===== src/rtl/alu8_sequencer.sv =====
// Command sequencer for the 8-bit ripple ALU: single-cycle ops plus a
// shift-add multiply that reuses the ALU adder for eight passes.
module alu8_sequencer #(
    parameter int WIDTH     = 8,
    parameter int MUL_ITERS = 8
) (
    input  logic               clock,
    input  logic               reset,
    input  logic               cmd_valid,
    output logic               cmd_ready,
    input  logic [2:0]         cmd_op,
    input  logic [WIDTH-1:0]   cmd_a,
    input  logic [WIDTH-1:0]   cmd_b,
    output logic [WIDTH-1:0]   alu_a,
    output logic [WIDTH-1:0]   alu_b,
    output logic [3:0]         alu_operation,
    input  logic [WIDTH-1:0]   alu_result,
    input  logic               alu_zero,
    input  logic               alu_carry,
    input  logic               alu_overflow,
    output logic               rsp_valid,
    input  logic               rsp_ready,
    output logic [2*WIDTH-1:0] rsp_result,
    output logic               rsp_zero,
    output logic               rsp_carry,
    output logic               rsp_overflow,
    output logic               rsp_error
);

    localparam int CNT_W = (MUL_ITERS > 1) ? $clog2(MUL_ITERS) : 1;
    localparam logic [CNT_W-1:0] LAST = CNT_W'(MUL_ITERS - 1);

    localparam logic [2:0] OP_AND = 3'b000;
    localparam logic [2:0] OP_OR  = 3'b001;
    localparam logic [2:0] OP_ADD = 3'b010;
    localparam logic [2:0] OP_SUB = 3'b011;
    localparam logic [2:0] OP_SLT = 3'b100;
    localparam logic [2:0] OP_NOR = 3'b101;
    localparam logic [2:0] OP_MUL = 3'b110;
    localparam logic [2:0] OP_ILL = 3'b111;

    localparam logic [3:0] ALU_AND = 4'b0000;
    localparam logic [3:0] ALU_OR  = 4'b0001;
    localparam logic [3:0] ALU_ADD = 4'b0010;
    localparam logic [3:0] ALU_SUB = 4'b0110;
    localparam logic [3:0] ALU_SLT = 4'b0111;
    localparam logic [3:0] ALU_NOR = 4'b1100;

    typedef enum logic [1:0] {
        IDLE,
        EXEC,
        MUL,
        DONE
    } state_t;

    state_t state;
    state_t state_n;

    logic [2:0]         op_q;
    logic [WIDTH-1:0]   m_q;
    logic [WIDTH-1:0]   q_q;
    logic [WIDTH-1:0]   p_hi;
    logic [CNT_W-1:0]   cnt;
    logic [3:0]         exec_enc;
    logic [2*WIDTH-1:0] prod_n;

    // One shift-add step: adder carry becomes the new product MSB.
    assign prod_n = {alu_carry, alu_result, q_q[WIDTH-1:1]};

    always_comb begin
        exec_enc = ALU_AND;
        unique case (op_q)
            OP_AND:  exec_enc = ALU_AND;
            OP_OR:   exec_enc = ALU_OR;
            OP_ADD:  exec_enc = ALU_ADD;
            OP_SUB:  exec_enc = ALU_SUB;
            OP_SLT:  exec_enc = ALU_SLT;
            OP_NOR:  exec_enc = ALU_NOR;
            OP_MUL:  exec_enc = ALU_ADD;
            OP_ILL:  exec_enc = ALU_AND;
            default: exec_enc = ALU_AND;
        endcase
    end

    always_comb begin
        state_n       = state;
        cmd_ready     = 1'b0;
        rsp_valid     = 1'b0;
        alu_a         = '0;
        alu_b         = '0;
        alu_operation = ALU_AND;
        unique case (state)
            IDLE: begin
                cmd_ready = 1'b1;
                if (cmd_valid) begin
                    state_n = (cmd_op == OP_MUL) ? MUL : EXEC;
                end
            end
            EXEC: begin
                alu_a         = m_q;
                alu_b         = q_q;
                alu_operation = exec_enc;
                state_n       = DONE;
            end
            MUL: begin
                alu_a         = p_hi;
                alu_b         = q_q[0] ? m_q : '0;
                alu_operation = ALU_ADD;
                if (cnt == LAST) begin
                    state_n = DONE;
                end
            end
            DONE: begin
                rsp_valid = 1'b1;
                if (rsp_ready) begin
                    state_n = IDLE;
                end
            end
            default: state_n = IDLE;
        endcase
    end

    always_ff @(posedge clock) begin
        if (reset) begin
            state        <= IDLE;
            op_q         <= '0;
            m_q          <= '0;
            q_q          <= '0;
            p_hi         <= '0;
            cnt          <= '0;
            rsp_result   <= '0;
            rsp_zero     <= 1'b0;
            rsp_carry    <= 1'b0;
            rsp_overflow <= 1'b0;
            rsp_error    <= 1'b0;
        end else begin
            state <= state_n;
            unique case (state)
                IDLE: begin
                    if (cmd_valid) begin
                        op_q <= cmd_op;
                        m_q  <= cmd_a;
                        q_q  <= cmd_b;
                        p_hi <= '0;
                        cnt  <= '0;
                    end
                end
                EXEC: begin
                    if (op_q == OP_ILL) begin
                        rsp_result   <= '0;
                        rsp_zero     <= 1'b1;
                        rsp_carry    <= 1'b0;
                        rsp_overflow <= 1'b0;
                        rsp_error    <= 1'b1;
                    end else begin
                        rsp_result   <= {{WIDTH{1'b0}}, alu_result};
                        rsp_zero     <= alu_zero;
                        rsp_carry    <= alu_carry;
                        rsp_overflow <= alu_overflow;
                        rsp_error    <= 1'b0;
                    end
                end
                MUL: begin
                    {p_hi, q_q} <= prod_n;
                    cnt         <= cnt + CNT_W'(1);
                    if (cnt == LAST) begin
                        rsp_result   <= prod_n;
                        rsp_zero     <= (prod_n == '0);
                        rsp_carry    <= |prod_n[2*WIDTH-1:WIDTH];
                        rsp_overflow <= 1'b0;
                        rsp_error    <= 1'b0;
                    end
                end
                DONE: begin
                end
                default: begin
                end
            endcase
        end
    end

endmodule


===== config.mk =====
export PLATFORM = asap7
export DESIGN_NAME = alu8_sequencer
export DESIGN_NICKNAME = d
export VERILOG_FILES = /design/src/rtl/alu8_sequencer.sv
export SDC_FILE = /design/constraint.sdc
export NUM_CORES = 1
export LEC_CHECK = 0
export BUFFER_PORTS_ARGS = -buffer_cell BUFx3_ASAP7_75t_R
export CAP_MARGIN = 20
export CORE_ASPECT_RATIO = 0.9
export CORE_MARGIN = 0.5
export CORE_UTILIZATION = 40
export CORNER = WC
export DETAILED_ROUTE_END_ITERATION = 10
export PLACE_DENSITY = 0.67
export REMOVE_ABC_BUFFERS = 1
export SETUP_SLACK_MARGIN = 40.0
export SLEW_MARGIN = 20
export SYNTH_ARGS = -nofsm -noshare
export SYNTH_HDL_FRONTEND = slang
export SYNTH_SLANG_ARGS = --single-unit

===== constraint.sdc =====
# times in ps, capacitances in fF
create_clock -name clock -period 340 [get_ports clock]
set_clock_uncertainty 10 [all_clocks]
set_input_delay 34 -clock clock [delete_from_list [all_inputs] [get_ports clock]]
set_output_delay 34 -clock clock [all_outputs]
set_load 0.5 [all_outputs]

==> impl_metrics.tcl, run 1 <==
set metrics [dict create \
    status "complete, but fails checks" \
    violations "negative setup slack" \
    post_dp_cell_area_um2 50.3 \
    intPower_uw 335 \
    cts.reportedPaths.clkPinSlew_ps 47 \
    synth-async-reset-ratio 0 \
    fp.dieH_um 10.7 \
    final.setup.worst_slack_ps -85.8 \
    die-area_um2 126 \
    layout.nets 487 \
    hold_violations 0 \
    required_ps 296 \
    power_density_nw_per_um2 8090 \
    drtIter0Drc 60 \
    switching_share 0.279 \
    min_from "alu_result[0]" \
    numPortBuffers 75 \
    p_comb_frac 0.335 \
    syn_avg_cell_area_um2 0.128 \
    die_w_um 11.8 \
    grt_pass1_wl_mm 1.48 \
    tritoncts "done" \
    vias 3393 \
    gr-total-overflow 0 \
    clkPwrFrac 0.260 \
    reg2reg_slack_ps -44 \
    grt_pass1_vias 3206 \
    synth_xor_area_frac 0.00382 \
    synth_compound_area_frac 0.318 \
    synthDistinctLibCells 30 \
    synth_fa_ha_area_frac 0 \
    gp_congestion 0.542 \
    synth_seq_cells 56 \
    synth-simple-area-share 0.151 \
    rows 35 \
    ys_warn_count 1 \
    power_frac_seq 0.405 \
    core_area_um2 102 \
    synth_comb_area_leader "compound AO/OA/AOI/OAI gates" \
    synthFlopType "DFFHQNx1" \
    wire_per_inst_um 1.82 \
    place_inst 468 \
    netlist_area_um2 42.0 \
    diodes 0 \
    holdCritPathClass "primary input to flip-flop" \
    peakVddDrop_uv 4390 \
    cap_viol_max_count 0 \
    rsz0062_at_grt "yes" \
    utilization 0.567 \
    totalPowerFinal_uw 465 \
    setup_violations 76 \
    reg2reg_depth 9 \
    final_area_um2 57.6 \
    start_util 0.413 \
    gr-usage-all-layers 0.0934 \
    critPathMaxFanout 7 \
    period_share 1.25 \
    slew_headroom 0.716 \
    viasPerCell 6.48 \
    cts_root_buffer "BUFx4" \
    htreeDepth 2 \
    firstDrtPassIters 4 \
    clk_latency_ps 86 \
    r2r-end "q_q[3]" \
    worst_pin_slew_ps 90.8 \
    wl_um 954 \
    start_kind "flip-flop" \
    drtAntennaViolNets 0 \
    fmax_ghz 2.35 \
    reg2reg_from "state[0]" \
    maxSlewViolCount 0 \
    critPathLaunch "state[0]" \
    switching_power_uw 130 \
    ios 76 \
    area_growth_pct 37.2 \
    cts.sinks 56 \
    seq_area_frac_synth 0.389 \
    synth_cells 327 \
    nFillCells 506 \
    crit_type "flip-flop to output port" \
    arrival_ps 382 \
    finalNonFillerCells 524 \
    drc 0 \
    drive_gt1_frac 0.522 \
    period_needed_ps 426 \
    end_kind "output port" \
    critPathCapture "alu_b[2]" \
    numCtsBuffers 5 \
    clockBufferDepth 2 \
    dp_slack_ps -37.5 \
    dpl.hpwl_um 667 \
    p_leak_uw 0.809 \
    grt_max_degree 39 \
]
metrics by stage:
step	hold WS, ps	TNS, ps
2_1_floorplan	15.3	-6856
3_3_place_gp	76.9	-755
3_5_place_dp	76.2	-995
4_1_cts	0.326	-2473
5_1_grt	1.45	-3688
6_report	3.62	-2963
power by group through the flow:
stage	registers [µW]	clock network, µW	logic (µW)
after CTS	188	121	151
after floorplan	197	0	72.7
after global placement	196	0	122
after detailed placement	196	0	123
after global routing	190	125	162
final	189	121	156
flip-flops by register name (all words and copies together), names as in the netlist, 2 cells and up:
name	cells
rsp_result	16
state	2
p_hi	8
cnt	3
op_q	3
q_q	8
m_q	8
exec_enc	4
logic make-up after synthesis:
logic type	count (synthesis)
AO/OA/AOI/OAI	111
flip-flops	56
XOR/XNOR	1
buffers and inverters	91
AND/OR/NAND/NOR	68
cells in the mapped netlist (9+ instances only):
master,instances,share of area
INVx1,48,0.050
AND2x2,23,0.048
OA211x2,21,0.058
OA21x2,10,0.024
OAI21x1,9,0.025
NAND2x1,15,0.031
DFFHQNx1,56,0.39
NOR2x1,11,0.023
AO21x1,19,0.040
OAI22x1,21,0.073
BUFx3,11,0.023
BUFx2,25,0.043
layer usage:
layer | GRT usage | vias up | wire, µm
M7 | 0 | - | 0
M6 | 0 | 0 | 0
M5 | 0.0198 | 0 | 21
M4 | 0.0258 | 44 | 73
M3 | 0.188 | 169 | 466
M2 | 0.220 | 1827 | 393
M1 | - | 1353 | -
repair_timing:
item / in CTS / in global routing
setup buffers: 13 / 7
gates cloned: 5 / 0
pin swaps: 5 / 6
setup endpoints to repair: 77 / 78
gates resized for setup: 48 / 8
hold endpoints to repair: 35 / 1
hold buffers: 22 / 1
worst min-delay path by stage:
stage	end	slack, ps	depth (start not counted)
floorplan	cnt[2]	15	1
global placement	state[0]	77	3
detailed placement	state[1]	76	3
CTS	state[1]	0.3	4
global route	q_q[7]	1	4
finish	q_q[7]	4	4
critical path, stage by stage (launching register included):
cell and delay, ps:
DFFHQNx1 87, BUFx6f 33, INVx4 12, BUFx6f 24, OR3x1 44, BUFx6f 37, OAI22x1 25, BUFx3 32
cells in the final DEF, fill, tap and decap left out, drive strengths merged, types with 8 or more instances in the layout:
cell    count
BUF       166
DFFHQN     56
INV        50
AND2       23
OAI22      21
OA211      21
AO21       19
NAND2      16
OA21       11
NOR2       11
OAI21       9
AOI21       8
AO22        8
cell type report:
cell class                      count  area [µm²]  area share
Sequential cell                    56        16.3       0.284
Tap cell                           70        2.04      0.0355
Timing Repair Buffer              158        14.9       0.259
Multi-Input combinational cell    182        20.5       0.356
Inverter                           50        2.30      0.0400
Clock buffer                        8        1.50      0.0261
Note: power is estimated with default switching activity, not from simulation.
==> run 2: changes to the inputs <==
--- a/config.mk
+++ b/config.mk
@@ -9,10 +9,10 @@
 export CAP_MARGIN = 20
 export CORE_ASPECT_RATIO = 0.9
 export CORE_MARGIN = 0.5
-export CORE_UTILIZATION = 40
+export CORE_UTILIZATION = 45
 export CORNER = WC
 export DETAILED_ROUTE_END_ITERATION = 10
-export PLACE_DENSITY = 0.67
+export PLACE_DENSITY = 0.73
 export REMOVE_ABC_BUFFERS = 1
 export SETUP_SLACK_MARGIN = 40.0
 export SLEW_MARGIN = 20
==> run 2 against run 1 <==
  * The flow still finishes with violations (negative setup slack)
  * Count of clock-buffer cells in the layout shrank 1
  * Fmax decreased by 6.3%
  * Setup slack worse by 28 ps
  * Clock power is 21% lower
  * Wire length increased by 10%
  * First-iteration DRC count is 1.7% lower
  * Flip-flop and latch count unchanged
  * Sequential power about the same
  * Sequential share of layout area decreased by 2.2 points
==> impl_metrics.tcl, run 2 (synthesis gave the netlist of run 1 again) <==
set metrics [dict create \
    status "complete, but fails checks" \
    violations "negative setup slack" \
    use_m4 0.0211 \
    holdCritPathClass "primary input to flip-flop" \
    drc 0 \
    largest_reg_flops 16 \
    final_cell_mix "BUFx3 (90), BUFx2 (73), DFFHQNx1 (56), INVx1 (48), BUFx6f (29)" \
    drtIter0Drc 59 \
    hold_violations 0 \
    final_area_um2 62.4 \
    die-area_um2 114 \
    end_kind "output port" \
    timing.critical_path.mode_cell "BUFx3" \
    critPathMaxFanout 3 \
    grt_max_degree 31 \
    gr-total-overflow 0 \
    rows 33 \
    numCtsBuffers 5 \
    p_leak_uw 0.904 \
    dpl.hpwl_um 663 \
    diodes 0 \
    die_w_um 11.2 \
    maxSlewViolCount 0 \
    power_density_nw_per_um2 7570 \
    clk_latency_ps 91 \
    wire_per_inst_um 1.88 \
    worst_pin_slew_ps 98.3 \
    wl_mm 1.05 \
    top_register "rsp_result" \
    dp_slack_ps -35.7 \
    wl_m2_um 383 \
    final_common_cell "BUFx3" \
    finalNonFillerCells 562 \
    htreeDepth 2 \
    slowest_delay_ps 101 \
    wl_m3_um 534 \
    start_kind "flip-flop" \
    period_needed_ps 454 \
    rsz0062_at_grt "yes" \
    ios 76 \
    required_ps 296 \
    cts.reportedPaths.clkPinSlew_ps 82 \
    m3_usage 0.242 \
    drtAntennaViolNets 0 \
    path_delay_family "buffers and inverters" \
    core_area_um2 90.0 \
    drive_gt1_frac 0.571 \
    final.setup.worst_slack_ps -114 \
    totalPowerFinal_uw 472 \
    fp.dieH_um 10.2 \
    cp.depth 7 \
    start_util 0.466 \
    top_usage_layer "M2" \
    cap_viol_max_count 0 \
    gp_congestion 0.540 \
    crit_chain "BUFx3, INVx4, BUFx6f, OR3x1, BUFx3, OAI22x1, BUFx3" \
    crit_type "flip-flop to output port" \
    grt_pass1_vias 3405 \
    vias 3700 \
    numPortBuffers 75 \
    grt_pass1_wl_mm 1.60 \
    viasPerCell 6.58 \
    area_growth_pct 48.7 \
    gr-usage-all-layers 0.112 \
    m2_usage 0.253 \
    wl_m4_um 112 \
    post_dp_cell_area_um2 50.2 \
    crit_buf_inv 5 \
    crit_slowest_cell "DFFHQNx1" \
    period_share 1.34 \
    cts.sinks 56 \
    cts_root_buffer "BUFx2" \
    peakVddDrop_uv 3300 \
    hold_path_depth 4 \
    fmax_ghz 2.20 \
    firstDrtPassIters 4 \
    place_inst 464 \
    arrival_ps 410 \
    setup_violations 76 \
    tritoncts "done" \
    slew_headroom 0.693 \
    clockBufferDepth 2 \
    layout.nets 529 \
    reg2reg_depth 10 \
]
## run 2: path summary, 6_finish.rpt
check | start | end | slack [ps]
worst max register to register | state[0] | rsp_result[1] | -106
worst min-delay path | alu_result[2] | rsp_result[9] | 4
worst min register to register | rsp_result[2] | rsp_result[2] | 88
worst max-delay path | state[0] | alu_b[1] | -114
## run 2: stage by stage
step           setup TNS, ps  hold slack [ps]  utilization
2_1_floorplan          -6856             15.3            -
3_3_place_gp            -600             50.1        0.558
3_5_place_dp            -916             49.6        0.558
4_1_cts                -5713            0.178        0.664
5_1_grt                -7143            0.128        0.694
6_report               -6568             4.30        0.694
## run 2: worst register-to-register path: cells and delay by family (launching register included)
kind	cells	stage delay, ps
AO/OA/AOI/OAI	3	106
AND/OR/NAND/NOR	1	21
flip-flops	1	101
buffers and inverters	6	189
## run 2: final cells by class
cell class	instances	area, µm²
Fill cell	416	27.6
Clock inverter	1	0.0729
Inverter	50	2.29
Multi-Input combinational cell	183	20.9
Clock buffer	7	1.01
Timing Repair Buffer	199	19.9
Tap cell	66	1.92
Sequential cell	56	16.3
## run 2: report_power, final
part / internal (µW) / switching, µW / leakage, µW
clock: 46.0 / 49.6 / 0.0199
sequential: 177 / 12.2 / 0.151
combinational: 110 / 77.1 / 0.733
## run 2: layer usage
metal | up-vias | share of wire
M1 | 1439 | -
M7 | - | 0
M2 | 1919 | 0.36
M4 | 46 | 0.11
M5 | 0 | 0.022
M6 | 0 | 0
M3 | 296 | 0.51
## run 2: what timing repair did
| item | CTS | global route |
|---|---|---|
| cloned | 7 | 1 |
| gates resized for setup | 74 | 19 |
| setup buffers | 24 | 15 |
| setup endpoints to repair | 77 | 78 |
| pin swaps | 9 | 20 |
| hold buffers | 36 | 7 |
| endpoints found under the hold margin | 41 | 7 |
==> run 3: changes to the inputs <==
--- a/config.mk
+++ b/config.mk
@@ -5,6 +5,7 @@
 export SDC_FILE = /design/constraint.sdc
 export NUM_CORES = 1
 export LEC_CHECK = 0
+export ABC_AREA = 1
 export BUFFER_PORTS_ARGS = -buffer_cell BUFx3_ASAP7_75t_R
 export CAP_MARGIN = 20
 export CORE_ASPECT_RATIO = 0.9
@@ -12,7 +13,7 @@
 export CORE_UTILIZATION = 45
 export CORNER = WC
 export DETAILED_ROUTE_END_ITERATION = 10
-export PLACE_DENSITY = 0.73
+export PLACE_DENSITY = 0.7
 export REMOVE_ABC_BUFFERS = 1
 export SETUP_SLACK_MARGIN = 40.0
 export SLEW_MARGIN = 20
==> constraint.sdc (replaced) <==
# times in ps, capacitances in fF
create_clock -name clock -period 420 [get_ports clock]
set_clock_uncertainty 10 [all_clocks]
set_input_delay 42 -clock clock [delete_from_list [all_inputs] [get_ports clock]]
set_output_delay 42 -clock clock [all_outputs]
set_load 0.5 [all_outputs]
==> run 3 against run 2 <==
  * The flow still finishes with violations (negative setup slack)
  * Combinational power increased by 110%
  * Critical path type unchanged
  * Flip-flop and latch count stayed put
  * Area after synthesis grew 14%
  * Clock power decreased by 12%
  * Sequential share of layout area shrank 0.78 points
  * First-iteration DRC count decreased by 51%
  * Total power grew 44%
  * Register-to-register slack improved by 110 ps
  * Cell area up 3.2%
==> impl_metrics.tcl, run 3 <==
set metrics [dict create \
    seq_area_frac_synth 0.342 \
    firstDrtPassIters 4 \
    crit_chain "BUFx6f, XNOR2x1, INVx1, OA211x2, BUFx3" \
    holdWs_ps 2.08 \
    cts.sinks 56 \
    area_growth_pct 34.9 \
    crit_slowest_cell "DFFHQNx2" \
    totalPowerFinal_uw 678 \
    grt_pass1_wl_mm 1.63 \
    maxSlewViolCount 0 \
    nFillCells 534 \
    worst_pin_slew_ps 112 \
    synth_top_cell_area_share 0.342 \
    numPortBuffers 75 \
    setup_violations 16 \
    violations "negative setup slack" \
    synth-async-reset-ratio 0 \
    cts_root_buffer "BUFx4" \
    htreeDepth 2 \
    cts.reportedPaths.clkPinSlew_ps 48 \
    synth_seq_cells 56 \
    holdCritPathClass "primary input to flip-flop" \
    synth_cells 403 \
    grt_pass1_vias 3426 \
    wire_per_inst_um 1.75 \
    layout.nets 569 \
    synthFlopType "DFFHQNx1" \
    syn_avg_cell_area_um2 0.118 \
    crit_type "flip-flop to output port" \
    arrival_ps 386 \
    core_area_um2 105 \
    slowest_delay_ps 124 \
    fmax_ghz 2.28 \
    peakVddDrop_uv 5600 \
    hold_violations 0 \
    rows 36 \
    yosys-top-cells-area "DFFHQNx1 (34%), NAND2x1 (10%), AOI21x1 (8.1%)" \
    synth.largest_area_cell "DFFHQNx1" \
    fp.dieH_um 10.8 \
    crit_buf_inv 3 \
    required_ps 368 \
    grt_max_degree 25 \
    critPathMaxFanout 3 \
    drtAntennaViolNets 0 \
    final_cell_mix "BUFx3 (88), INVx1 (65), DFFHQNx1 (55), BUFx2 (40), NAND2x1 (38)" \
    dp_slack_ps -2.76 \
    drtIter0Drc 29 \
    ys_warn_count 1 \
    vias 3794 \
    start_util 0.455 \
    p_leak_uw 0.900 \
    diodes 0 \
    dpl.hpwl_um 734 \
    tritoncts "done" \
    viasPerCell 6.24 \
    wl_mm 1.07 \
    utilization 0.613 \
    cap_viol_max_count 0 \
    top_register "rsp_result" \
    synth.most_common_cell "INVx1" \
    power_density_nw_per_um2 10500 \
    drive_gt1_frac 0.513 \
    clk_latency_ps 87 \
    synthDistinctLibCells 30 \
    gr-usage-all-layers 0.101 \
    gp_congestion 0.575 \
    die-area_um2 128 \
    largest_reg_flops 16 \
    slew_headroom 0.648 \
    die_w_um 11.9 \
    drc 0 \
    period_share 1.04 \
    wl_m3_um 517 \
    ios 76 \
    numCtsBuffers 5 \
    rsz0062_at_grt "yes" \
    wl_m4_um 95 \
    final.setup.worst_slack_ps -18.2 \
    period_needed_ps 438 \
    synthTopCellsByCount "INVx1 (65), DFFHQNx1 (56), NAND2x1 (56)" \
    final_common_cell "BUFx3" \
    start_kind "flip-flop" \
    clockBufferDepth 2 \
    end_kind "output port" \
    gr-total-overflow 0 \
    wl_m2_um 428 \
    status "complete, but fails checks" \
    netlist_area_um2 47.7 \
    path_delay_family "flip-flops" \
]
## run 3: cell count changes after synthesis, moves of 4 or more
cell and delta:
OAI22x1 -21, BUFx2 -11, OA21x2 +24, AND3x1 +10, AOI21x1 +25, OA22x2 -6
INVx1 +17, OAI21x1 +6, NAND2x1 +41, AO221x1 -5, OR3x1 -6, AO32x1 +4
OA211x2 -19, NOR2x1 +12
## run 3: per-stage QoR
step	instances	instance area [µm²]	TNS, ps
floorplan	372	44.4	-9373
global placement	530	54.0	0
detailed placement	530	54.0	-10.6
CTS	582	59.9	-160
global route	608	64.4	-312
finish	608	64.4	-164
## run 3: power breakdown
group,switching (µW),internal [µW],leakage (µW)
sequential,16.2,180,0.152
clock,40.2,44.3,0.0235
combinational,203,194,0.725
## run 3: final cells by class
type | count | area, µm² | share of cell area
tap | 72 | 2.10 | 0.0326
timing repair buffer | 152 | 14.4 | 0.224
multi-input combinational | 245 | 26.7 | 0.415
sequential | 56 | 16.3 | 0.254
clock inverter | 1 | 0.0729 | 0.00113
timing repair inverter | 3 | 0.204 | 0.00317
clock buffer | 7 | 1.15 | 0.0179
inverter | 72 | 3.40 | 0.0528
## run 3: path summary, 6_finish.rpt
path	startpoint	endpoint	slack, ps	cells after the start
worst max-delay path	state[0]	alu_b[0]	-18	5
worst min-delay path	cmd_op[0]	op_q[0]	2	4
worst max register to register	state[1]	rsp_error	0.5	9
worst min register to register	q_q[0]	q_q[0]	88	2
## run 3: worst min-delay path, delay by kind of cell
family	cells	cell delay [ps]
compound gates	1	16
buf+inv	2	49
simple gates	1	18
## run 3: what timing repair did
action	in CTS	in global routing
resized for setup	39	61
setup buffers	17	22
pin swaps	16	18
cloned	5	4
hold buffers	22	0
endpoints found under the hold margin	22	0
endpoints found under the setup margin	70	76
## run 3: logic make-up (layout without fill, tap and decap cells)
family,Yosys count,count (layout),share of synthesized area
AOI/OAI and AO/OA,116,116,0.267
xor gates and xnor gates,1,1,0.00367
buffers and inverters,103,235,0.140
DFF,56,56,0.342
and+or+nand+nor,127,128,0.248
## run 3: routing by layer
layer / global-route usage / share of wire
M6: 0 / 0
M4: 0.0212 / 0.089
M7: 0 / 0
M5: 0.0181 / 0.022
M2: 0.253 / 0.40
M3: 0.198 / 0.48
